**src/rtl/core_pkg.sv**
```systemverilog
// Shared types for the FPU issue controller slice.
//   reg_bank_mux_t    : register bank select (X integer bank / F float bank)
//   fpu_issue_state_t : issue FSM states
//   fpu_wb_entry_t    : one buffered FPU writeback (address, bank, data[, flags])
//   SCOREBOARD_W      : one pending bit per {bank, addr} pair
//   sb_idx()          : maps {bank, addr} to a scoreboard bit index
// Optional macro FPU_ISSUE_FFLAGS_EN adds exception flags to the buffered entry.
package core_pkg;

  typedef enum logic {
    REG_BANK_X = 1'b0,
    REG_BANK_F = 1'b1
  } reg_bank_mux_t;

  typedef enum logic [1:0] {
    FIS_IDLE,
    FIS_REQ,
    FIS_WAIT
  } fpu_issue_state_t;

  localparam int SCOREBOARD_W = 64;

  typedef struct packed {
    logic [4:0]    rd;
    reg_bank_mux_t bank;
    logic [31:0]   data;
`ifdef FPU_ISSUE_FFLAGS_EN
    logic [4:0]    fflags;
`endif
  } fpu_wb_entry_t;

  // F bank occupies the upper 32 bits, X bank the lower 32.
  function automatic logic [5:0] sb_idx(input reg_bank_mux_t bank, input logic [4:0] addr);
    return {bank, addr};
  endfunction

endpackage

```
**src/rtl/fpu_result_fifo.sv**
```systemverilog
// Small FIFO holding FPU results until the register-file write port is free.
//   clk_i, rst_n_i : clock, asynchronous active-low reset
//   push_i/entry_i : write one entry (ignored when full)
//   pop_i          : drop the head entry (ignored when empty)
//   head_o         : current head entry (valid when !empty_o)
//   count_o        : number of stored entries
//   empty_o        : no entries stored
module fpu_result_fifo
  import core_pkg::*;
#(
  parameter int DEPTH = 2
) (
  input  logic                         clk_i,
  input  logic                         rst_n_i,
  input  logic                         push_i,
  input  fpu_wb_entry_t                entry_i,
  input  logic                         pop_i,
  output fpu_wb_entry_t                head_o,
  output logic [$clog2(DEPTH+1)-1:0]   count_o,
  output logic                         empty_o
);

  localparam int PTR_W = (DEPTH > 1) ? $clog2(DEPTH) : 1;
  localparam int CNT_W = $clog2(DEPTH + 1);
  // Pointers wrap naturally at 2**PTR_W; for DEPTH=1 the second slot is
  // never occupied at the same time as the first because count caps at 1.
  localparam int MEM_D = 1 << PTR_W;

  fpu_wb_entry_t    r_mem [MEM_D];
  logic [PTR_W-1:0] r_wr_ptr;
  logic [PTR_W-1:0] r_rd_ptr;
  logic [CNT_W-1:0] r_count;

  logic w_push;
  logic w_pop;

  assign w_push = push_i && (r_count != CNT_W'(DEPTH));
  assign w_pop  = pop_i && (r_count != '0);

  // NOTE: the data array has no reset; occupancy is tracked by the reset
  // pointers/count, so stale contents are never observed.
  always_ff @(posedge clk_i) begin
    if (w_push) r_mem[r_wr_ptr] <= entry_i;
  end

  // NOTE: sequential state uses non-blocking assignments so every register
  // samples pre-edge values regardless of statement order.
  always_ff @(posedge clk_i or negedge rst_n_i) begin
    if (!rst_n_i) begin
      r_wr_ptr <= '0;
      r_rd_ptr <= '0;
      r_count  <= '0;
    end else begin
      if (w_push) r_wr_ptr <= r_wr_ptr + 1'b1;
      if (w_pop)  r_rd_ptr <= r_rd_ptr + 1'b1;
      unique case ({w_push, w_pop})
        2'b10:   r_count <= r_count + 1'b1;
        2'b01:   r_count <= r_count - 1'b1;
        default: r_count <= r_count;
      endcase
    end
  end

  assign head_o  = r_mem[r_rd_ptr];
  assign count_o = r_count;
  assign empty_o = (r_count == '0);

endmodule

```
**src/rtl/fpu_issue_ctrl.sv**
```systemverilog
// FPU issue controller: sequences multi-cycle FPU ops from ID, tracks pending
// destinations in a 64-bit X/F scoreboard, stalls ID on hazards/occupancy and
// arbitrates the register-file write port between WB and buffered FPU results.
// Ports:
//   clk_i, rst_n_i                      : clock, asynchronous active-low reset
//   fpu_req_id_i, valid_id_i, flush_i   : ID-stage request / valid / kill
//   rd_*_id_i, rs{1,2,3}_*_id_i         : ID destination and source operands
//   fpu_req_o, fpu_gnt_i                : FPU request handshake
//   fpu_rvalid_i, fpu_result_i          : FPU result pulse and data
//   reg_*_pipe_i                        : normal WB write (has priority)
//   reg_wen_o/waddr_o/wdata_o/wdst_o    : arbitrated register-file write port
//   stall_id_o, fpu_busy_o, timeout_o   : ID stall, FSM busy, sticky timeout
// Optional macro FPU_ISSUE_FFLAGS_EN adds fpu_fflags_i, fflags_clr_i and
// fflags_acc_o (flags accumulated when a result leaves the buffer).
module fpu_issue_ctrl
  import core_pkg::*;
#(
  parameter int          RESULT_BUF_DEPTH = 2,
  parameter int unsigned FPU_TIMEOUT      = 0
) (
  input  logic          clk_i,
  input  logic          rst_n_i,
  input  logic          fpu_req_id_i,
  input  logic [4:0]    rd_addr_id_i,
  input  reg_bank_mux_t rd_dst_bank_id_i,
  input  logic          rd_wen_id_i,
  input  logic [4:0]    rs1_addr_id_i,
  input  reg_bank_mux_t rs1_src_bank_id_i,
  input  logic          rs1_is_used_id_i,
  input  logic [4:0]    rs2_addr_id_i,
  input  reg_bank_mux_t rs2_src_bank_id_i,
  input  logic          rs2_is_used_id_i,
  input  logic [4:0]    rs3_addr_id_i,
  input  reg_bank_mux_t rs3_src_bank_id_i,
  input  logic          rs3_is_used_id_i,
  input  logic          valid_id_i,
  input  logic          flush_i,
  output logic          fpu_req_o,
  input  logic          fpu_gnt_i,
  input  logic          fpu_rvalid_i,
  input  logic [31:0]   fpu_result_i,
  input  logic          reg_wen_pipe_i,
  input  logic [4:0]    reg_waddr_pipe_i,
  input  logic [31:0]   reg_wdata_pipe_i,
  input  reg_bank_mux_t reg_wdst_pipe_i,
  output logic          reg_wen_o,
  output logic [4:0]    reg_waddr_o,
  output logic [31:0]   reg_wdata_o,
  output reg_bank_mux_t reg_wdst_o,
  output logic          stall_id_o,
  output logic          fpu_busy_o,
`ifdef FPU_ISSUE_FFLAGS_EN
  input  logic [4:0]    fpu_fflags_i,
  input  logic          fflags_clr_i,
  output logic [4:0]    fflags_acc_o,
`endif
  output logic          timeout_o
);

  localparam int BUF_CNT_W = $clog2(RESULT_BUF_DEPTH + 1);

  fpu_issue_state_t        r_state;
  logic [SCOREBOARD_W-1:0] r_sb;
  logic [4:0]              r_rd;
  reg_bank_mux_t           r_bank;
  logic                    r_wen;
  logic [31:0]             r_wait_cnt;
  logic                    r_timeout;

  logic                 w_rs_hazard, w_rd_hazard, w_hazard;
  logic                 w_can_issue, w_issue, w_sb_set;
  logic                 w_push, w_pop, w_flush_clr;
  logic                 w_buf_empty;
  logic [BUF_CNT_W-1:0] w_buf_count;
  fpu_wb_entry_t        w_push_entry, w_head;
  logic [5:0]           w_set_idx, w_pop_idx;

  assign w_rs_hazard = (rs1_is_used_id_i && r_sb[sb_idx(rs1_src_bank_id_i, rs1_addr_id_i)])
                    || (rs2_is_used_id_i && r_sb[sb_idx(rs2_src_bank_id_i, rs2_addr_id_i)])
                    || (rs3_is_used_id_i && r_sb[sb_idx(rs3_src_bank_id_i, rs3_addr_id_i)]);
  assign w_rd_hazard = rd_wen_id_i && r_sb[sb_idx(rd_dst_bank_id_i, rd_addr_id_i)];
  assign w_hazard    = (valid_id_i && w_rs_hazard) || w_rd_hazard;

  // Buffer headroom is reserved at issue, so the later push can never overflow.
  assign w_can_issue = (r_state == FIS_IDLE) && !w_hazard && !flush_i
                    && (w_buf_count < BUF_CNT_W'(RESULT_BUF_DEPTH));
  assign w_issue     = fpu_req_id_i && w_can_issue;

  // x0 is hardwired, so it is never marked pending.
  assign w_set_idx   = sb_idx(rd_dst_bank_id_i, rd_addr_id_i);
  assign w_sb_set    = w_issue && rd_wen_id_i
                    && !(rd_dst_bank_id_i == REG_BANK_X && rd_addr_id_i == 5'd0);
  assign w_flush_clr = (r_state == FIS_REQ) && flush_i && !fpu_gnt_i && r_wen;
  assign w_push      = (r_state == FIS_WAIT) && fpu_rvalid_i && r_wen;
  assign w_pop       = !reg_wen_pipe_i && !w_buf_empty;
  assign w_pop_idx   = sb_idx(w_head.bank, w_head.rd);

  always_comb begin
    w_push_entry      = '0;
    w_push_entry.rd   = r_rd;
    w_push_entry.bank = r_bank;
    w_push_entry.data = fpu_result_i;
`ifdef FPU_ISSUE_FFLAGS_EN
    w_push_entry.fflags = fpu_fflags_i;
`endif
  end

  fpu_result_fifo #(
    .DEPTH (RESULT_BUF_DEPTH)
  ) u_result_fifo (
    .clk_i   (clk_i),
    .rst_n_i (rst_n_i),
    .push_i  (w_push),
    .entry_i (w_push_entry),
    .pop_i   (w_pop),
    .head_o  (w_head),
    .count_o (w_buf_count),
    .empty_o (w_buf_empty)
  );

  // Pending bits: cleared when the result is written, or when a flushed
  // request never reached the FPU; set at issue.
  always_ff @(posedge clk_i or negedge rst_n_i) begin
    if (!rst_n_i) begin
      r_sb <= '0;
    end else begin
      if (w_pop)       r_sb[w_pop_idx]              <= 1'b0;
      if (w_flush_clr) r_sb[sb_idx(r_bank, r_rd)]   <= 1'b0;
      if (w_sb_set)    r_sb[w_set_idx]              <= 1'b1;
    end
  end

  always_ff @(posedge clk_i or negedge rst_n_i) begin
    if (!rst_n_i) begin
      r_state    <= FIS_IDLE;
      r_rd       <= '0;
      r_bank     <= REG_BANK_X;
      r_wen      <= 1'b0;
      r_wait_cnt <= '0;
      r_timeout  <= 1'b0;
    end else begin
      unique case (r_state)
        FIS_IDLE: begin
          if (w_issue) begin
            r_rd    <= rd_addr_id_i;
            r_bank  <= rd_dst_bank_id_i;
            r_wen   <= rd_wen_id_i;
            r_state <= fpu_gnt_i ? FIS_WAIT : FIS_REQ;
          end
        end
        FIS_REQ: begin
          // A grant in the flush cycle means the FPU already owns the op.
          if (fpu_gnt_i)    r_state <= FIS_WAIT;
          else if (flush_i) r_state <= FIS_IDLE;
        end
        FIS_WAIT: begin
          if (fpu_rvalid_i) r_state <= FIS_IDLE;
        end
        default: r_state <= FIS_IDLE;
      endcase

      if (FPU_TIMEOUT != 0 && r_state == FIS_WAIT && !fpu_rvalid_i) begin
        if (r_wait_cnt == 32'(FPU_TIMEOUT - 1)) r_timeout <= 1'b1;
        if (!r_timeout) r_wait_cnt <= r_wait_cnt + 32'd1;
      end else begin
        r_wait_cnt <= '0;
      end
    end
  end

  assign fpu_req_o  = w_issue || (r_state == FIS_REQ);
  assign fpu_busy_o = (r_state != FIS_IDLE);
  assign timeout_o  = r_timeout;
  assign stall_id_o = (valid_id_i && w_hazard)
                   || (fpu_req_id_i && !w_can_issue)
                   || (w_issue && !fpu_gnt_i);

  // NOTE: every output gets a default first so no path through the block
  // leaves a signal unassigned and infers a latch.
  always_comb begin
    reg_wen_o   = 1'b0;
    reg_waddr_o = '0;
    reg_wdata_o = '0;
    reg_wdst_o  = REG_BANK_X;
    if (reg_wen_pipe_i) begin
      reg_wen_o   = 1'b1;
      reg_waddr_o = reg_waddr_pipe_i;
      reg_wdata_o = reg_wdata_pipe_i;
      reg_wdst_o  = reg_wdst_pipe_i;
    end else if (!w_buf_empty) begin
      reg_wen_o   = 1'b1;
      reg_waddr_o = w_head.rd;
      reg_wdata_o = w_head.data;
      reg_wdst_o  = w_head.bank;
    end
  end

`ifdef FPU_ISSUE_FFLAGS_EN
  logic [4:0] r_fflags_acc;

  // Flags become architecturally visible with the result write, not at rvalid.
  always_ff @(posedge clk_i or negedge rst_n_i) begin
    if (!rst_n_i)          r_fflags_acc <= '0;
    else if (fflags_clr_i) r_fflags_acc <= w_pop ? w_head.fflags : 5'd0;
    else if (w_pop)        r_fflags_acc <= r_fflags_acc | w_head.fflags;
  end

  assign fflags_acc_o = r_fflags_acc;
`endif

  // WAW hazards stall issue, so a register cannot be set and retired together.
  sb_no_set_clr_same: assert property (@(posedge clk_i) disable iff (!rst_n_i)
    !(w_sb_set && w_pop && (w_set_idx == w_pop_idx)));

endmodule

```
**config.mk**
```make
export PLATFORM = asap7
export DESIGN_NAME = fpu_issue_ctrl
export DESIGN_NICKNAME = d
export VERILOG_FILES = /design/src/rtl/core_pkg.sv /design/src/rtl/fpu_result_fifo.sv /design/src/rtl/fpu_issue_ctrl.sv
export SDC_FILE = /design/constraint.sdc
export NUM_CORES = 1
export LEC_CHECK = 0
export ABC_AREA = 1
export BUFFER_PORTS_ARGS = -buffer_cell BUFx2_ASAP7_75t_R
export CAP_MARGIN = 10
export CORE_ASPECT_RATIO = 0.7
export CORE_MARGIN = 1
export CORE_UTILIZATION = 60
export CORNER = TC
export DETAILED_ROUTE_END_ITERATION = 12
export HOLD_SLACK_MARGIN = 5.0
export MAX_ROUTING_LAYER = M5
export PLACE_DENSITY = 0.83
export SLEW_MARGIN = 10
export SYNTH_ARGS = -nofsm -noshare
export SYNTH_HDL_FRONTEND = slang
export SYNTH_SLANG_ARGS = --single-unit
```
**constraint.sdc**
```tcl
# times in ps, capacitances in fF
create_clock -name clk_i -period 435 [get_ports clk_i]
set_clock_uncertainty 10 [all_clocks]
set_input_delay 21.75 -clock clk_i [delete_from_list [all_inputs] [get_ports clk_i]]
set_output_delay 21.75 -clock clk_i [all_outputs]
set_load 3 [all_outputs]
```
**asap7_excerpts/config.mk**
```make
# Some lines of asap7/config.mk
# The design's config.mk overrides what is set with ?=.
export DONT_USE_CELLS          = *x1p*_ASAP7* *xp*_ASAP7*
export DONT_USE_CELLS          += SDF* ICG*
export MIN_ROUTING_LAYER       ?= M2
export MIN_CLK_ROUTING_LAYER   ?= M4
export MAX_ROUTING_LAYER       ?= M7
```
**asap7_excerpts/tech.lef**
```lef
# Some lines of asap7/lef/asap7_tech_1x_201209.lef
LAYER M1
  TYPE ROUTING ;
  DIRECTION VERTICAL ;
  PITCH 0.036 ;
  WIDTH 0.018 ;
END M1
LAYER M2
  TYPE ROUTING ;
  DIRECTION HORIZONTAL ;
  WIDTH 0.018 ;
  PITCH 0.045 0.036 ;
END M2
LAYER M3
  TYPE ROUTING ;
  DIRECTION VERTICAL ;
  PITCH 0.036 ;
  WIDTH 0.018 ;
END M3
LAYER M4
  TYPE ROUTING ;
  DIRECTION HORIZONTAL ;
  PITCH 0.048 ;
  WIDTH 0.024 ;
END M4
LAYER M5
  TYPE ROUTING ;
  DIRECTION VERTICAL ;
  PITCH 0.048 ;
  WIDTH 0.024 ;
END M5
LAYER M6
  TYPE ROUTING ;
  DIRECTION HORIZONTAL ;
  PITCH 0.064 ;
  WIDTH 0.032 ;
END M6
LAYER M7
  TYPE ROUTING ;
  DIRECTION VERTICAL ;
  PITCH 0.064 ;
  WIDTH 0.032 ;
  TYPE ROUTING ;
  DIRECTION VERTICAL ;
END M7
# Some lines of asap7/lef/asap7sc7p5t_28_R_1x_220121a.lef
SITE asap7sc7p5t
  CLASS CORE ;
  SIZE 0.054 BY 0.270 ;
END asap7sc7p5t
```
**asap7_excerpts/setRC.tcl**
```tcl
# Some lines of asap7/setRC.tcl
# Resistance in kohm and capacitance in fF, per um of wire. Final timing uses extracted values instead.
set_layer_rc -layer M2 -resistance 4.62311E-02 -capacitance 1.84542E-01
set_layer_rc -layer M3 -resistance 3.63251E-02 -capacitance 1.53955E-01
set_layer_rc -layer M4 -resistance 2.03083E-02 -capacitance 1.89434E-01
set_layer_rc -layer M5 -resistance 1.93005E-02 -capacitance 1.71593E-01
set_layer_rc -layer M6 -resistance 1.18619E-02 -capacitance 1.76146E-01
set_layer_rc -layer M7 -resistance 1.25311E-02 -capacitance 1.47030E-01
set_wire_rc -signal -resistance 3.23151E-02 -capacitance 1.73323E-01
set_wire_rc -clock -resistance 5.13971E-02 -capacitance 1.44549E-01
```
**asap7_excerpts/cells.lib**
```liberty
/* Parts of the Liberty data used for synthesis and timing (excerpt, values as in the source).
   Cells: for some kinds of gate, the type with the most total area after synthesis of the first
   run. It also covers part of the worst setup path after layout of the first run. Delay tables are
   given for some arcs of that path, cut to the rows and columns near its slews and loads. Further
   tables are examples, with their first few index points only. All files have the units and
   conditions of the first. Other cells, attributes and tables are omitted. */
/* asap7/lib/NLDM/asap7sc7p5t_AO_RVT_TT_nldm_211120.lib.gz */
library (asap7sc7p5t_AO_RVT_TT_nldm_211120) {
  delay_model : table_lookup;
  capacitive_load_unit (1,ff);
  leakage_power_unit : "1pW";
  time_unit : "1ps";
  voltage_unit : "1V";
  nom_temperature : 25;
  nom_voltage : 0.7;
  operating_conditions (PVT_0P7V_25C) {
    process : 1;
    temperature : 25;
    voltage : 0.7;
  }
  lu_table_template (delay_template_7x7_x1) {
    variable_1 : input_net_transition;
    variable_2 : total_output_net_capacitance;
  }
  cell (AOI21x1_ASAP7_75t_R) {
    area : 0.11664;
    leakage_power () {
      value : 126.959;
    }
    pin (Y) {
      direction : output;
      function : "(!A1 * !B) + (!A2 * !B)";
      timing () {
        related_pin : "A1";
        timing_sense : negative_unate;
        timing_type : combinational;
        cell_rise (delay_template_7x7_x1) {
          index_1 ("10, 20, 40");
          index_2 ("0.36, 0.72, 1.44");
          values ( \
            "9.4793, 11.0027, 13.9756", \
            "11.3523, 13.1862, 16.4899", \
            "14.0244, 16.2676, 20.1967" \
          );
        }
      }
    }
    pin (A1) {
      direction : input;
      capacitance : 1.11252;
    }
    pin (A2) {
      direction : input;
      capacitance : 0.963289;
    }
    pin (B) {
      direction : input;
      capacitance : 1.13437;
    }
  }
}
/* asap7/lib/NLDM/asap7sc7p5t_INVBUF_RVT_TT_nldm_220122.lib.gz */
library (asap7sc7p5t_INVBUF_RVT_TT_nldm_211120) {
  lu_table_template (delay_template_7x7_x1) {
    variable_1 : input_net_transition;
    variable_2 : total_output_net_capacitance;
  }
  cell (BUFx3_ASAP7_75t_R) {
    area : 0.08748;
    pin (Y) {
      direction : output;
      function : "A";
      timing () {
        related_pin : "A";
        timing_sense : positive_unate;
        timing_type : combinational;
        cell_rise (delay_template_7x7_x1) {
          index_1 ("10, 20, 40");
          index_2 ("1.44, 2.88, 5.76, 11.52");
          values ( \
            "17.108, 19.5031, 23.7218, 31.6066", \
            "20.3993, 22.7706, 26.961, 34.7612", \
            "25.6271, 28.069, 32.3295, 40.228" \
          );
        }
      }
    }
    pin (A) {
      direction : input;
      capacitance : 0.62959;
    }
  }
  cell (INVx1_ASAP7_75t_R) {
    area : 0.04374;
    pin (Y) {
      direction : output;
      function : "!A";
      timing () {
        related_pin : "A";
        timing_sense : negative_unate;
        timing_type : combinational;
        cell_rise (delay_template_7x7_x1) {
          index_1 ("20, 40");
          index_2 ("1.44, 2.88, 5.76");
          values ( \
            "15.2686, 21.1646, 32.4575", \
            "20.6986, 28.2361, 39.9619" \
          );
        }
      }
    }
    pin (A) {
      direction : input;
      capacitance : 0.619928;
    }
  }
}
/* asap7/lib/NLDM/asap7sc7p5t_OA_RVT_TT_nldm_211120.lib.gz */
library (asap7sc7p5t_OA_RVT_TT_nldm_211120) {
  lu_table_template (delay_template_7x7_x1) {
    variable_1 : input_net_transition;
    variable_2 : total_output_net_capacitance;
  }
  cell (OAI21x1_ASAP7_75t_R) {
    area : 0.11664;
    leakage_power () {
      value : 140.085;
    }
    pin (Y) {
      direction : output;
      function : "(!A1 * !A2) + (!B)";
      timing () {
        related_pin : "A1";
        timing_sense : negative_unate;
        timing_type : combinational;
        cell_fall (delay_template_7x7_x1) {
          index_1 ("20, 40");
          index_2 ("1.44, 2.88, 5.76");
          values ( \
            "12.9974, 17.48, 25.8351", \
            "16.0822, 21.3603, 30.4874" \
          );
        }
      }
    }
    pin (A1) {
      direction : input;
      capacitance : 1.1124;
    }
    pin (A2) {
      direction : input;
      capacitance : 0.952497;
    }
    pin (B) {
      direction : input;
      capacitance : 1.25069;
    }
  }
}
/* asap7/lib/NLDM/asap7sc7p5t_SEQ_RVT_TT_nldm_220123.lib */
library (asap7sc7p5t_SEQ_RVT_TT_nldm_220123) {
  lu_table_template (delay_template_7x7) {
    variable_1 : input_net_transition;
    variable_2 : total_output_net_capacitance;
  }
  cell (DFFASRHQNx1_ASAP7_75t_R) {
    area : 0.37908;
    leakage_power () {
      value : 288.555;
    }
    pin (QN) {
      direction : output;
      function : "IQN";
      timing () {
        related_pin : "CLK";
        timing_sense : non_unate;
        timing_type : rising_edge;
        cell_fall (delay_template_7x7) {
          index_1 ("10, 20, 40");
          index_2 ("0.72, 1.44, 2.88");
          values ( \
            "54.0278, 59.8579, 68.9454", \
            "57.3852, 63.2169, 72.3062", \
            "63.0432, 68.8819, 77.9739" \
          );
        }
      }
    }
    pin (CLK) {
      direction : input;
      capacitance : 0.462899;
    }
    pin (D) {
      direction : input;
      capacitance : 0.561679;
    }
    pin (RESETN) {
      direction : input;
      capacitance : 0.73979;
    }
    pin (SETN) {
      direction : input;
      capacitance : 1.07945;
    }
    ff (IQN,IQNN) {
      clear : "!SETN";
      clocked_on : "CLK";
      next_state : "!D";
      preset : "!RESETN";
    }
  }
}
/* asap7/lib/NLDM/asap7sc7p5t_SIMPLE_RVT_TT_nldm_211120.lib.gz */
library (asap7sc7p5t_SIMPLE_RVT_TT_nldm_211120) {
  lu_table_template (delay_template_7x7_x1) {
    variable_1 : input_net_transition;
    variable_2 : total_output_net_capacitance;
  }
  power_lut_template (power_template_7x7_x1) {
    variable_1 : input_transition_time;
    variable_2 : total_output_net_capacitance;
  }
  cell (NAND2x1_ASAP7_75t_R) {
    area : 0.08748;
    leakage_power () {
      value : 91.2355;
    }
    pin (Y) {
      direction : output;
      function : "(!A) + (!B)";
      timing () {
        related_pin : "A";
        timing_sense : negative_unate;
        timing_type : combinational;
        cell_rise (delay_template_7x7_x1) {
          index_1 ("5, 10, 20");
          index_2 ("0.72, 1.44");
          values ( \
            "10.3771, 13.3413", \
            "12.0925, 15.154", \
            "15.7507, 18.7545" \
          );
        }
      }
      timing () {
        related_pin : "B";
        timing_sense : negative_unate;
        timing_type : combinational;
        cell_rise (delay_template_7x7_x1) {
          index_1 ("5, 10, 20");
          index_2 ("0.72, 1.44, 2.88");
          values ( \
            "8.419, 11.4826, 17.3441", \
            "10.162, 13.1686, 19.0423", \
            "13.3084, 16.7799, 22.6515" \
          );
        }
      }
      internal_power () {
        related_pin : "B";
        rise_power (power_template_7x7_x1) {
          index_1 ("5, 10, 20");
          index_2 ("0.72, 1.44, 2.88");
          values ( \
            "0.193895, 0.201608, 0.207855", \
            "0.186267, 0.19231, 0.1993", \
            "0.178721, 0.183319, 0.190284" \
          );
        }
      }
    }
    pin (A) {
      direction : input;
      capacitance : 0.990183;
    }
    pin (B) {
      direction : input;
      capacitance : 0.990331;
    }
  }
}
```
Use of the excerpt's cells after synthesis of the first run
Instances and area: NAND2x1 (number 383, area of all instances 33.505 um^2); DFFASRHQNx1 (number 77, area of all instances 29.189 um^2); OAI21x1 (number 151, area of all instances 17.613 um^2); AOI21x1 (number 105, area of all instances 12.247 um^2); INVx1 (number 123, area of all instances 5.380 um^2); BUFx3 (number 15, area of all instances 1.312 um^2); types not in the excerpt (28) (number 523, area of all instances 70.159 um^2); all cells (number 1377, area of all instances 169.405 um^2).

Slew, load and delay along the final worst setup path of the first run
Loads are pin plus wire capacitance. Wire resistance can move a delay away from a plain table lookup.

Kind: register -> output. Clock arrival at the launching flip-flop: 88.4 ps.

Arcs: DFFASRHQNx1 (pins CLK -> QN, edge in and out rise -> fall, wire delay to the input 0.0 ps, input transition 16.2 ps, load 2.13 fF, cell delay 66.2 ps, arrival at the output 154.6 ps); INVx1 (pins A -> Y, edge in and out fall -> rise, wire delay to the input 0.2 ps, input transition 33.4 ps, load 3.50 fF, cell delay 28.1 ps, arrival at the output 182.9 ps); NAND2x1 (pins B -> Y, edge in and out rise -> fall, wire delay to the input 0.9 ps, input transition 38.3 ps, load 1.15 fF, cell delay 15.0 ps, arrival at the output 198.8 ps); AOI21x1 (pins A1 -> Y, edge in and out fall -> rise, wire delay to the input 0.1 ps, input transition 17.2 ps, load 1.01 fF, cell delay 13.9 ps, arrival at the output 212.7 ps); OAI21x1 (pins A2 -> Y, edge in and out rise -> fall, wire delay to the input 0.1 ps, input transition 17.7 ps, load 1.30 fF, cell delay 12.5 ps, arrival at the output 225.3 ps); AOI21x1 (pins A1 -> Y, edge in and out fall -> rise, wire delay to the input 0.1 ps, input transition 32.5 ps, load 1.23 fF, cell delay 17.7 ps, arrival at the output 243.1 ps); OAI21x1 (pins A1 -> Y, edge in and out rise -> fall, wire delay to the input 0.1 ps, input transition 22.5 ps, load 2.15 fF, cell delay 15.5 ps, arrival at the output 258.7 ps); AOI21x1 (pins A1 -> Y, edge in and out fall -> rise, wire delay to the input 0.3 ps, input transition 24.3 ps, load 1.19 fF, cell delay 16.0 ps, arrival at the output 275.0 ps); OAI21x1 (pins A2 -> Y, edge in and out rise -> fall, wire delay to the input 0.1 ps, input transition 18.2 ps, load 1.01 fF, cell delay 11.7 ps, arrival at the output 286.8 ps); NAND2x1 (pins A -> Y, edge in and out fall -> rise, wire delay to the input 0.1 ps, input transition 12.9 ps, load 1.02 fF, cell delay 14.4 ps, arrival at the output 301.3 ps); OAI21x1 (pins A2 -> Y, edge in and out rise -> fall, wire delay to the input 0.1 ps, input transition 16.3 ps, load 3.47 fF, cell delay 18.4 ps, arrival at the output 319.8 ps); NAND3x2 (pins C -> Y, edge in and out fall -> rise, wire delay to the input 0.6 ps, input transition 29.7 ps, load 5.17 fF, cell delay 31.1 ps, arrival at the output 351.4 ps); BUFx3 (pins A -> Y, edge in and out rise -> rise, wire delay to the input 1.1 ps, input transition 38.4 ps, load 2.03 fF, cell delay 26.2 ps, arrival at the output 378.6 ps); OAI21x1 (pins A2 -> Y, edge in and out rise -> fall, wire delay to the input 0.1 ps, input transition 11.3 ps, load 1.07 fF, cell delay 10.4 ps, arrival at the output 389.2 ps); NAND2x1 (pins B -> Y, edge in and out fall -> rise, wire delay to the input 0.1 ps, input transition 14.1 ps, load 0.65 fF, cell delay 11.1 ps, arrival at the output 400.4 ps); BUFx3 (pins A -> Y, edge in and out rise -> rise, wire delay to the input 0.0 ps, input transition 15.5 ps, load 3.18 fF, cell delay 21.6 ps, arrival at the output 422.0 ps).

Arrival time: 422.3 ps. Data required time: 403.3 ps. Setup slack: -19.1 ps.

==> reports/results.tsv, run 1 <==
metric	value	unit
element type at the critical path start	flop	
final core occ	74.6	%
Reg clk slew, reported paths	17	ps
worst-skew pair later-pin latency	89	ps
final antenna-violating net count	0	
relative slew slack	50.7	%
Worst EP arrival	422	ps
most frequent cells in the layout	383 x NAND2x1, 337 x BUFx2, 151 x OAI21x1	
Rows	51	
vias in the first global route	13800	
Register Area	51.4	um2
maximum vdd drop	7440	uV
total number of vias	15300	
first-pass GRT wire length	7450	um
largest net degree at the start of global routing	45	
synthesized area per cell	0.123	um2
CTS tree	built	
Clock power frac	16.1	%
register area share after synthesis	30.3	%
Max FO, Critical Path	3	
Antenna Cells	0	
Tcrit/Tclk final	104	%
pins over their slew limit	0	
WP buf/inv	3	
setup ws final	-19.1	ps
Cell Area, Synth	169	um2
number of H-tree levels	4	
CTS Buf Count	17	
pre-CTS WS	18.4	ps
Mapped Cells	1377	
drt pass-1 iters	6	
library cells used by synthesis	34	
Initial Utilization	61.4	%
Area after DPL	184	um2
crit path cell chain	INVx1 -> NAND2x1 -> AOI21x1 -> OAI21x1 -> AOI21x1 -> OAI21x1 -> AOI21x1 -> OAI21x1 -> NAND2x1 -> OAI21x1 -> NAND3x2 -> BUFx3 -> OAI21x1 -> NAND2x1 -> BUFx3	
setup tns final	-30.1	ps
core region area	276	um2
IO Pins	149	
WS Path Type	reg -> out	
CP required	403	ps
area delta synth->final	21.5	%
outcome	complete, but fails checks	
Top delay family on crit path	compound AO/OA/AOI/OAI gates	
CP max-delay cell	DFFASRHQNx1	
Tmin final	454	ps
Design Area, Final	206	um2
vias per cell	8.03	
FF-to-FF path depth	14	
Initial DRC Count	538	
Worst Setup End Kind	output pin	
grt ovf	0	
Yosys warnings	1	
power per cell area	13300	nW/um2
Int Pwr	0.00161	W
GRT Total Usage	21.6	%
LEAKAGE	160	nW
CP most frequent cell	OAI21x1	
Setup-failing EPs final	2	
Max Fclk	2200	MHz
final net count	1902	
R2R Setup Slk	15	ps
max cap viols	0	
dpl hpwl	3350	um
Psw	0.00113	W
Die X-Extent	22.1	um
Die Area	355	um2
GPL Wtd Cong	0.728	
final hold vios	0	
Hold Path Class	in -> async	
CTS max path bufs	2	
most common cell after layout, fill and taps aside	NAND2x1	
final wirelength	4890	um
RSZ-0062 raised after global routing	yes	
Levels on crit path	15	
Slew @ Worst Pin	158	ps
failing checks	setup timing	
layout cell share with drive strength beyond 1	36.0	%
Comb power frac	50.4	%
Die Ht	16.1	um
CP max stage delay	66	ps
sequential power share	33.4	%
total power	0.00274	W
drt wl/cell	2.56	um
Fill cells	1262	
Yosys reg bits	153	
drt drc	0	
number of port buffers	147	
area of the multi-input gates	103	um2
switching share of power	41.2	%
CTS sink cnt	153	
root buf cell	BUFx4	
[registers in the layout, indices dropped and copies added, names as in the netlist, 2 cells and up]
name / count
r_state: 2
u_result_fifo.r_mem: 76
r_rd: 5
u_result_fifo.count_o: 2
r_sb: 64
[synthesized netlist by cell type]
cell / instances / area [um2]
INVx3: 1 / 0.0729
AO32x1: 31 / 3.62
AOI22x1: 1 / 0.146
AO22x1: 8 / 1.05
OAI21x1: 151 / 17.6
BUFx6f: 9 / 1.31
TIEHIx1: 1 / 0.0437
XOR2x2: 4 / 0.642
AO221x1: 63 / 9.19
NAND2x1: 383 / 33.5
OR4x1: 2 / 0.204
AND3x2: 3 / 0.306
AOI221x1: 1 / 0.204
AND4x1: 16 / 1.63
AND2x2: 7 / 0.612
BUFx12f: 9 / 2.36
OA211x2: 1 / 0.117
AND3x1: 47 / 4.11
TIELOx1: 1 / 0.0437
BUFx3: 15 / 1.31
BUFx4f: 1 / 0.117
DFFASRHQNx1: 77 / 29.2
NOR2x1: 15 / 1.31
INVx1: 123 / 5.38
OR3x1: 4 / 0.350
OA21x2: 124 / 12.7
NAND2x2: 1 / 0.146
AOI21x1: 105 / 12.2
AO21x1: 26 / 2.27
BUFx2: 62 / 4.52
DFFHQNx1: 76 / 22.2
NAND3x1: 2 / 0.321
NAND3x2: 1 / 0.292
INVx2: 6 / 0.350
[metrics by stage]
step / cells / hold slack (ps)
2_1_floorplan: 1453 / -9.41
4_1_cts: 1911 / 6.10
3_5_place_dp: 1678 / 38.7
6_report: 1911 / 5.76
5_1_grt: 1911 / 7.02
3_3_place_gp: 1678 / 38.9
[layout make-up]
type	count	share of cell area, %
multi-input cells	996	49.9
flip-flops and latches	153	25.0
repair buffers	420	16.0
inverters	130	3.19
clock buffers	25	2.67
tie cells	78	1.66
well taps	102	1.45
clock inverters	7	0.255
[power groups by stage]
stage	logic [W]	registers, W	clock network [W]
finish	0.00138	0.000918	0.000442
global route	0.00143	0.000926	0.000453
CTS	0.00135	0.000909	0.000439
detailed placement	0.00125	0.000908	0
global placement	0.00124	0.000906	0
floorplan	0.00105	0.000887	0
[worst reg2reg max path, stage by stage (launching register included)]
cell and delay (ps):
DFFASRHQNx1 64, INVx1 24, NAND2x1 19, AOI21x1 14, OAI21x1 15, AOI21x1 16
OAI21x1 20, AOI21x1 16, OAI21x1 15, NAND2x1 11, OAI21x1 23, NAND3x2 21
OR3x1 49, BUFx3 50, OAI21x1 29
[worst paths after layout]
| kind | endpoint | startpoint |
|---|---|---|
| min | r_sb[13] | rst_n_i |
| max | stall_id_o | r_sb[35] |
| max in group asynchronous | r_sb[61] | rst_n_i |
| min reg2reg | r_sb[0] | r_sb[0] |
| min in group clk_i | r_sb[1] | rd_wen_id_i |
| max reg2reg | r_sb[3] | r_sb[35] |
[what timing repair did]
item	CTS	global route
setup buffers	10	0
setup endpoints to repair	2	2
gates resized for setup	50	4
pin swaps	8	5
hold endpoints to repair	165	0
hold buffers	192	0
[layer usage]
layer | GRT usage (%) | routed length [um] | share of wire (%)
M7 | - | 0 | 0
M6 | - | 0 | 0
M5 | 3.93 | 202 | 4.1
M4 | 6.44 | 978 | 20
M3 | 31.9 | 2280 | 47
M2 | 39.1 | 1430 | 29
[cell families (layout without fill, tap and decap cells)]
| group | after synthesis | after routing | synth area share, % |
|---|---|---|---|
| AO/OA/AOI/OAI | 511 | 511 | 34.9 |
| AND/OR/NAND/NOR | 481 | 481 | 25.3 |
| buffers and inverters | 226 | 582 | 9.11 |
| flip-flops | 153 | 153 | 30.3 |
| XOR/XNOR | 4 | 4 | 0.379 |
| other | 2 | 78 | 0.0516 |
Note: power is estimated with default switching activity, not from simulation.
==> run 2: changes to the inputs <==
--- a/config.mk
+++ b/config.mk
@@ -10,12 +10,12 @@
 export CAP_MARGIN = 10
 export CORE_ASPECT_RATIO = 0.7
 export CORE_MARGIN = 1
-export CORE_UTILIZATION = 60
+export CORE_UTILIZATION = 34
 export CORNER = TC
 export DETAILED_ROUTE_END_ITERATION = 12
 export HOLD_SLACK_MARGIN = 5.0
 export MAX_ROUTING_LAYER = M5
-export PLACE_DENSITY = 0.83
+export RECOVER_POWER = 50
 export SLEW_MARGIN = 10
 export SYNTH_ARGS = -nofsm -noshare
 export SYNTH_HDL_FRONTEND = slang
==> run 2 against run 1 <==
The flow still finishes with violations (setup timing). Register-to-register slack hardly changed. Sequential power is essentially flat. Hold slack better by 2.3 ps. Wire length is 2.4% higher. Non-clock buffer count fell by 42. Sequential cell count is the same. Via count down 3.8%. Sequential share of layout area increased by 0.096 points. Die area increased by 67%. Critical endpoint unchanged. Largest power group unchanged.
==> reports/results.tsv, run 2 (synthesis gave the netlist of run 1 again) <==
metric	value	unit	change
switching share of power	40.9	%	was 41.2%
element type at the critical path start	flop		unchanged
relative slew slack	39.5	%	was 50.7%
Worst Setup End Kind	output pin		unchanged
CTS Buf Count	17		unchanged
final antenna-violating net count	0		unchanged
power per cell area	13400	nW/um2	was 13300 nW/um2
core region area	489	um2	was 276 um2
most frequent cells in the layout	383 x NAND2x1, 318 x BUFx2, 151 x OAI21x1		was 383 x NAND2x1, 337 x BUFx2, 151 x OAI21x1
GRT Total Usage	13.1	%	was 21.6%
layout cell share with drive strength beyond 1	33.5	%	was 36.0%
FF-to-FF path depth	15		was 14
Initial Utilization	34.7	%	was 61.4%
max cap viols	0		unchanged
wire length on M3	2280	um	about the same
final hold vios	0		unchanged
most common cell after layout, fill and taps aside	NAND2x1		unchanged
grt ovf	0		unchanged
WS Path Type	reg -> out		unchanged
M2 wire length	1880	um	was 1430 um
max FFs per register	76		unchanged
Slew @ Worst Pin	194	ps	was 158 ps
Die Area	593	um2	was 355 um2
outcome	complete, but fails checks		unchanged
Max FO, Critical Path	4		was 3
final net count	1860		was 1902
Int Pwr	0.00163	W	was 0.00161 W
drt wl/cell	2.58	um	was 2.56 um
Die X-Extent	28.7	um	was 22.1 um
LEAKAGE	156	nW	was 160 nW
Largest regs	u_result_fifo.r_mem x76, r_sb x64, r_rd x5		unchanged
Tmin final	457	ps	was 454 ps
root buf cell	BUFx8		was BUFx4
largest reg by FF count	u_result_fifo.r_mem		unchanged
RSZ-0062 raised after global routing	yes		unchanged
drt pass-1 iters	5		was 6
final core occ	41.9	%	was 74.6%
drt drc	0		unchanged
area delta synth->final	21.0	%	was 21.5%
Reg clk slew, reported paths	14	ps	was 17 ps
hold path cells	6		
M2 Use GR	25.5	%	was 39.1%
CP required	403	ps	about the same
pre-CTS WS	15.5	ps	was 18.4 ps
number of port buffers	147		unchanged
Setup-failing EPs final	2		unchanged
Fill cells	2527		was 1262
CTS max path bufs	2		unchanged
worst-skew pair later-pin latency	82	ps	was 89 ps
maximum vdd drop	5390	uV	was 7440 uV
busiest grt layer	M2		unchanged
CTS sink cnt	153		unchanged
vias in the first global route	13500		was 13800
Die Ht	20.7	um	was 16.1 um
Tcrit/Tclk final	105	%	was 104%
IO Pins	149		unchanged
total number of vias	14800		was 15300
GPL Wtd Cong	0.681		was 0.728
failing checks	setup timing		unchanged
CTS tree	built		unchanged
number of H-tree levels	4		unchanged
Max Fclk	2190	MHz	was 2200 MHz
sequential power share	33.2	%	was 33.4%
vias per cell	7.62		was 8.03
first-pass GRT wire length	7520	um	was 7450 um
setup ws final	-21.7	ps	was -19.1 ps
Hold Path Class	in -> reg		was in -> async
Initial DRC Count	542		was 538
Comb power frac	48.7	%	was 50.4%
M4 Usage GRT	2.76	%	was 6.44%
final wirelength	5010	um	was 4890 um
Worst EP arrival	425	ps	was 422 ps
pins over their slew limit	0		unchanged
Rows	68		was 51
largest net degree at the start of global routing	42		was 45
Psw	0.00113	W	about the same
Antenna Cells	0		unchanged
dpl hpwl	3680	um	was 3350 um
GRT M3 Usage	18.5	%	was 31.9%
routed wl M4	675	um	was 978 um
Clock power frac	18.1	%	was 16.1%
## run 2: cell count changes in the layout (fill, tap and decap cells not counted), moves of 2 or more
cell and delta:
BUFx2 -19, INVx2 -19, BUFx3 -18, INVx1 +18, BUFx10 -17, BUFx16f +16, BUFx24 -3, INVx5 +3
BUFx4f -2
## run 2: cell type report
cell class	count	area (um2)	area share, %
tap	171	4.99	2.43
clock inverter	8	0.919	0.448
clock buffer	23	6.24	3.04
sequential	153	51.4	25.0
multi-input combinational	996	103	50.0
tie	78	3.41	1.66
timing repair buffer	378	29.2	14.3
inverter	130	6.28	3.07
## run 2: path summary, 6_finish.rpt
| check | slack (ps) | end | from |
|---|---|---|---|
| setup / recovery | -22 | stall_id_o | r_sb[27] |
| min in group asynchronous | 36 | r_sb[35] | rst_n_i |
| setup reg to reg | 15 | r_rd[2] | r_sb[27] |
| max in group asynchronous | 317 | u_result_fifo.r_rd_ptr | rst_n_i |
| hold reg to reg | 47 | r_wen | r_wen |
| hold / removal | 8 | r_state[1] | fpu_rvalid_i |
## run 2: worst max-delay path: stages, from the launching register on
cell and delay (ps):
DFFASRHQNx1 62, INVx1 34, OA21x2 33, OAI21x1 12, AOI21x1 18, OAI21x1 17, AOI21x1 16, OAI21x1 13
AOI21x1 14, OAI21x1 20, NAND3x2 29, BUFx6f 24, OAI21x1 11, NAND2x1 13, BUFx3 23
## run 2: metrics by stage
| step | hold slack, ps | power, W | setup TNS, ps | instances | cell area [um2] |
|---|---|---|---|---|---|
| floorplan | -9.41 | 0.00193 | 0 | 1453 | 173 |
| global placement | 39.0 | 0.00216 | 0 | 1737 | 185 |
| detailed placement | 39.3 | 0.00216 | 0 | 1737 | 185 |
| CTS | 5.01 | 0.00275 | -38.0 | 1933 | 205 |
| global route | 5.38 | 0.00284 | -73.0 | 1937 | 205 |
| finish | 8.03 | 0.00276 | -39.3 | 1937 | 205 |
## run 2: power groups by stage
| stage | Sequential (W) | Clock [W] | Combinational [W] |
|---|---|---|---|
| 2_1_floorplan | 0.000887 | 0 | 0.00105 |
| 4_1_cts | 0.000912 | 0.000503 | 0.00133 |
| 3_3_place_gp | 0.000914 | 0 | 0.00124 |
| 5_1_grt | 0.000925 | 0.000519 | 0.00140 |
| 3_5_place_dp | 0.000913 | 0 | 0.00125 |
| 6_report | 0.000915 | 0.000500 | 0.00134 |
## run 2: what timing repair did
action                                  in CTS  in global routing
endpoints found under the setup margin       2                  3
endpoints found under the hold margin      115                  2
pin swaps                                    7                  1
hold buffers                               163                  2
resized for setup                           31                  5
setup buffers                                2                  2
## run 2: layer usage
layer / share of wire [%] / vias to the layer above
M5: 3.4 / 0
M1: - / 5392
M4: 13 / 192
M7: 0 / -
M2: 38 / 7984
M3: 45 / 1199
M6: 0 / 0
==> run 3: changes to the inputs <==
--- a/config.mk
+++ b/config.mk
@@ -5,10 +5,9 @@
 export SDC_FILE = /design/constraint.sdc
 export NUM_CORES = 1
 export LEC_CHECK = 0
-export ABC_AREA = 1
 export BUFFER_PORTS_ARGS = -buffer_cell BUFx2_ASAP7_75t_R
 export CAP_MARGIN = 10
-export CORE_ASPECT_RATIO = 0.7
+export CORE_ASPECT_RATIO = 1.25
 export CORE_MARGIN = 1
 export CORE_UTILIZATION = 34
 export CORNER = TC
==> run 3 against run 2 <==
The run still ends with setup timing unresolved. Register-to-register slack worse by 10 ps. First-iteration DRC count is 19% lower. Combinational power is 26% lower. Worst setup slack worse by 24 ps. Sequential power is 5.6% lower. Sequential cell count stayed put. Die area is 6.1% lower. Synthesized cell count is 2.5% lower. Hold slack better by 2.2 ps. Area after synthesis is 6.5% lower. Non-clock buffer count is 3 higher. Critical path depth is 4 lower.
==> reports/results.tsv, run 3 <==
metric	value	unit	change
Levels on crit path	10		was 14
final net count	1841		was 1860
CTS tree	built		unchanged
post-synthesis adder-cell area fraction	0	%	unchanged
area delta synth->final	24.6	%	was 21.0%
element type at the critical path start	flop		unchanged
hold path cells	5		was 6
LEAKAGE	169	nW	was 156 nW
dominant synthesized flop cell	DFFASRHQNx1		unchanged
Die X-Extent	21.3	um	was 28.7 um
xor/xnor share of the synthesized area	0.202	%	was 0.379%
simple-gate area share of the yosys netlist	28.6	%	was 25.3%
CTS sink cnt	153		unchanged
Slew @ Worst Pin	231	ps	was 194 ps
maximum vdd drop	4220	uV	was 5390 uV
core region area	463	um2	was 489 um2
Fill cells	2268		was 2527
most frequent cells in the layout	298 x BUFx2, 182 x AO21x1, 168 x INVx1		was 383 x NAND2x1, 318 x BUFx2, 151 x OAI21x1
GPL Wtd Cong	0.673		was 0.681
WS Path Type	reg -> out		unchanged
WP buf/inv	3		unchanged
register area share after synthesis	32.4	%	was 30.3%
largest net degree at the start of global routing	43		was 42
Mapped Cells	1343		was 1377
max FFs per register	76		unchanged
compound-gate portion of the synthesized area	29.7	%	was 34.9%
Cell Area, Synth	158	um2	was 169 um2
post-synth top area share	18.4	%	was 19.8%
final antenna-violating net count	0		unchanged
failing checks	setup timing		unchanged
grt ovf	0		unchanged
worst-skew pair later-pin latency	80	ps	was 82 ps
final core occ	42.6	%	was 41.9%
M2 wire length	1730	um	was 1880 um
root buf cell	BUFx8		unchanged
number of port buffers	147		unchanged
Hold Path Class	in -> reg		unchanged
Yosys reg bits	153		unchanged
total number of vias	14600		was 14800
library cells used by synthesis	39		was 34
FF-to-FF path depth	11		was 15
pins over their slew limit	0		unchanged
drt pass-1 iters	4		was 5
Antenna Cells	0		unchanged
vias in the first global route	13100		was 13500
most common cell after layout, fill and taps aside	BUFx2		was NAND2x1
top cell types by occurrence after synthesis	182 x AO21x1, 171 x INVx1, 163 x NAND2x1		was 383 x NAND2x1, 151 x OAI21x1, 124 x OA21x2
ranking of synthesized cells by area	DFFASRHQNx1 18%, DFFHQNx1 14%, AO21x1 10%		was NAND2x1 20%, DFFASRHQNx1 17%, DFFHQNx1 13%
Async S/R FF share, synth	50.3	%	unchanged
combinational family with the most area after synthesis	compound AO/OA/AOI/OAI gates		unchanged
dpl cells	1721		was 1737
routed wl M4	573	um	was 675 um
max cap viols	0		unchanged
Top delay family on crit path	compound AO/OA/AOI/OAI gates		unchanged
Die Ht	26.1	um	was 20.7 um
Yosys warnings	1		unchanged
RSZ-0062 raised after global routing	yes		unchanged
wire length on M3	2540	um	was 2280 um
Rows	89		was 68
Setup-failing EPs final	5		was 2
IO Pins	149		unchanged
Reg clk slew, reported paths	13	ps	was 14 ps
most common cell in the synthesized netlist	AO21x1		was NAND2x1
Max FO, Critical Path	7		was 4
CTS max path bufs	2		unchanged
Initial DRC Count	440		was 542
Worst Setup End Kind	output pin		unchanged
Non-Filler Instances	1926		was 1937
final hold vios	0		unchanged
outcome	complete, but fails checks		unchanged
Tcrit/Tclk final	111	%	was 105%
CTS Buf Count	17		unchanged
Worst EP arrival	449	ps	was 425 ps
Die Area	557	um2	was 593 um2
CP required	403	ps	about the same
vias per cell	7.60		was 7.62
Largest regs	u_result_fifo.r_mem x76, r_sb x64, r_rd x5		unchanged
drt drc	0		unchanged
post-synth top area cell	DFFASRHQNx1		was NAND2x1
largest reg by FF count	u_result_fifo.r_mem		unchanged
dpl hpwl	3610	um	was 3680 um
layout cell share with drive strength beyond 1	37.7	%	was 33.5%
CP max stage delay	73	ps	was 62 ps
final wirelength	4940	um	was 5010 um
crit path cell chain	INVx1 -> AO21x1 -> AO222x2 -> OR4x1 -> AND5x1 -> OA21x2 -> OA31x2 -> BUFx6f -> OR3x1 -> BUFx3		was INVx1 -> OA21x2 -> OAI21x1 -> AOI21x1 -> OAI21x1 -> AOI21x1 -> OAI21x1 -> AOI21x1 -> OAI21x1 -> NAND3x2 -> BUFx6f -> OAI21x1 -> NAND2x1 -> BUFx3
setup ws final	-45.9	ps	was -21.7 ps
power per cell area	11900	nW/um2	was 13400 nW/um2
total power	0.00236	W	was 0.00276 W
Max Fclk	2080	MHz	was 2190 MHz
synthesized area per cell	0.118	um2	was 0.123 um2
relative slew slack	27.8	%	was 39.5%
first-pass GRT wire length	7270	um	was 7520 um
number of H-tree levels	4		unchanged
GRT Total Usage	13.7	%	was 13.1%
Initial Utilization	34.2	%	was 34.7%
CP max-delay cell	DFFASRHQNx1		unchanged
Tmin final	481	ps	was 457 ps
drt wl/cell	2.57	um	was 2.58 um
run 3: changes by cell type after synthesis, moves of 55 or more:
| cell | previous run | this run |
|---|---|---|
| AND2x2 | 7 | 118 |
| AO21x1 | 26 | 182 |
| AOI21x1 | 105 | 17 |
| NAND2x1 | 383 | 163 |
| NOR2x1 | 15 | 70 |
| OA211x2 | 1 | 64 |
| OA21x2 | 124 | 35 |
| OAI21x1 | 151 | 1 |
run 3: timing repair:
item	in CTS	in global routing
gates cloned	0	4
setup buffers	19	5
hold buffers	146	0
gates resized for setup	6	12
endpoints found under the hold margin	111	0
pin swaps	9	15
endpoints found under the setup margin	2	22
run 3: where the power goes:
part	leakage, nW	internal (W)	switching (W)
Sequential	32.8	0.000698	0.000166
Combinational	125	0.000494	0.000495
Clock	10.7	0.000315	0.000189
run 3: final cells by class:
class | instances | area, um2 | area share, %
Multi-Input combinational cell | 931 | 92.6 | 46.9
Sequential cell | 153 | 51.4 | 26.0
Timing Repair Buffer | 381 | 30.2 | 15.3
Inverter | 173 | 7.64 | 3.87
Clock buffer | 24 | 6.39 | 3.23
Tap cell | 178 | 5.19 | 2.63
Tie cell | 78 | 3.41 | 1.73
Clock inverter | 8 | 0.714 | 0.362
run 3: worst paths after layout:
kind	startpoint	slack, ps	end
max	r_sb[35]	-46	stall_id_o
min	flush_i	10	r_state[0]
max reg2reg	r_sb[35]	4	r_sb[33]
min reg2reg	r_rd[0]	52	r_rd[0]
max in group asynchronous	rst_n_i	324	r_sb[1]
min in group asynchronous	rst_n_i	34	r_sb[50]
run 3: through the flow:
| stage | setup slack, ps | TNS [ps] | hold slack, ps | instance area, um2 |
|---|---|---|---|---|
| global route | -53.1 | -333 | 5.57 | 197 |
| CTS | -41.0 | -76.3 | 5.01 | 197 |
| detailed placement | 21.9 | 0 | 38.3 | 177 |
| finish | -45.9 | -130 | 10.3 | 197 |
| floorplan | 38.6 | 0 | -9.41 | 162 |
| global placement | 23.8 | 0 | 37.8 | 177 |
run 3: cell families (layout without fill, tap and decap cells):
kind of cell,after synthesis,after routing
other,2,78
buffers and inverters,257,586
and+or+nand+nor,502,502
AOI/OAI and AO/OA,427,427
DFF,153,153
xor gates and xnor gates,2,2
run 3: tightest hold or removal path, cell delays in order:
cell and delay (ps):
BUFx2 13, BUFx2 19, BUFx2 19, NOR2x1 9
OA211x2 30
run 3: metal layers:
layer / part of all wire, % / vias up / global-route usage, %
M4: 12 / 94 / 2.73
M1: - / 5445 / -
M2: 35 / 7947 / 23.2
M6: 0 / 0 / -
M5: 2.0 / 0 / 2.11
M7: 0 / - / -
M3: 51 / 1143 / 22.7
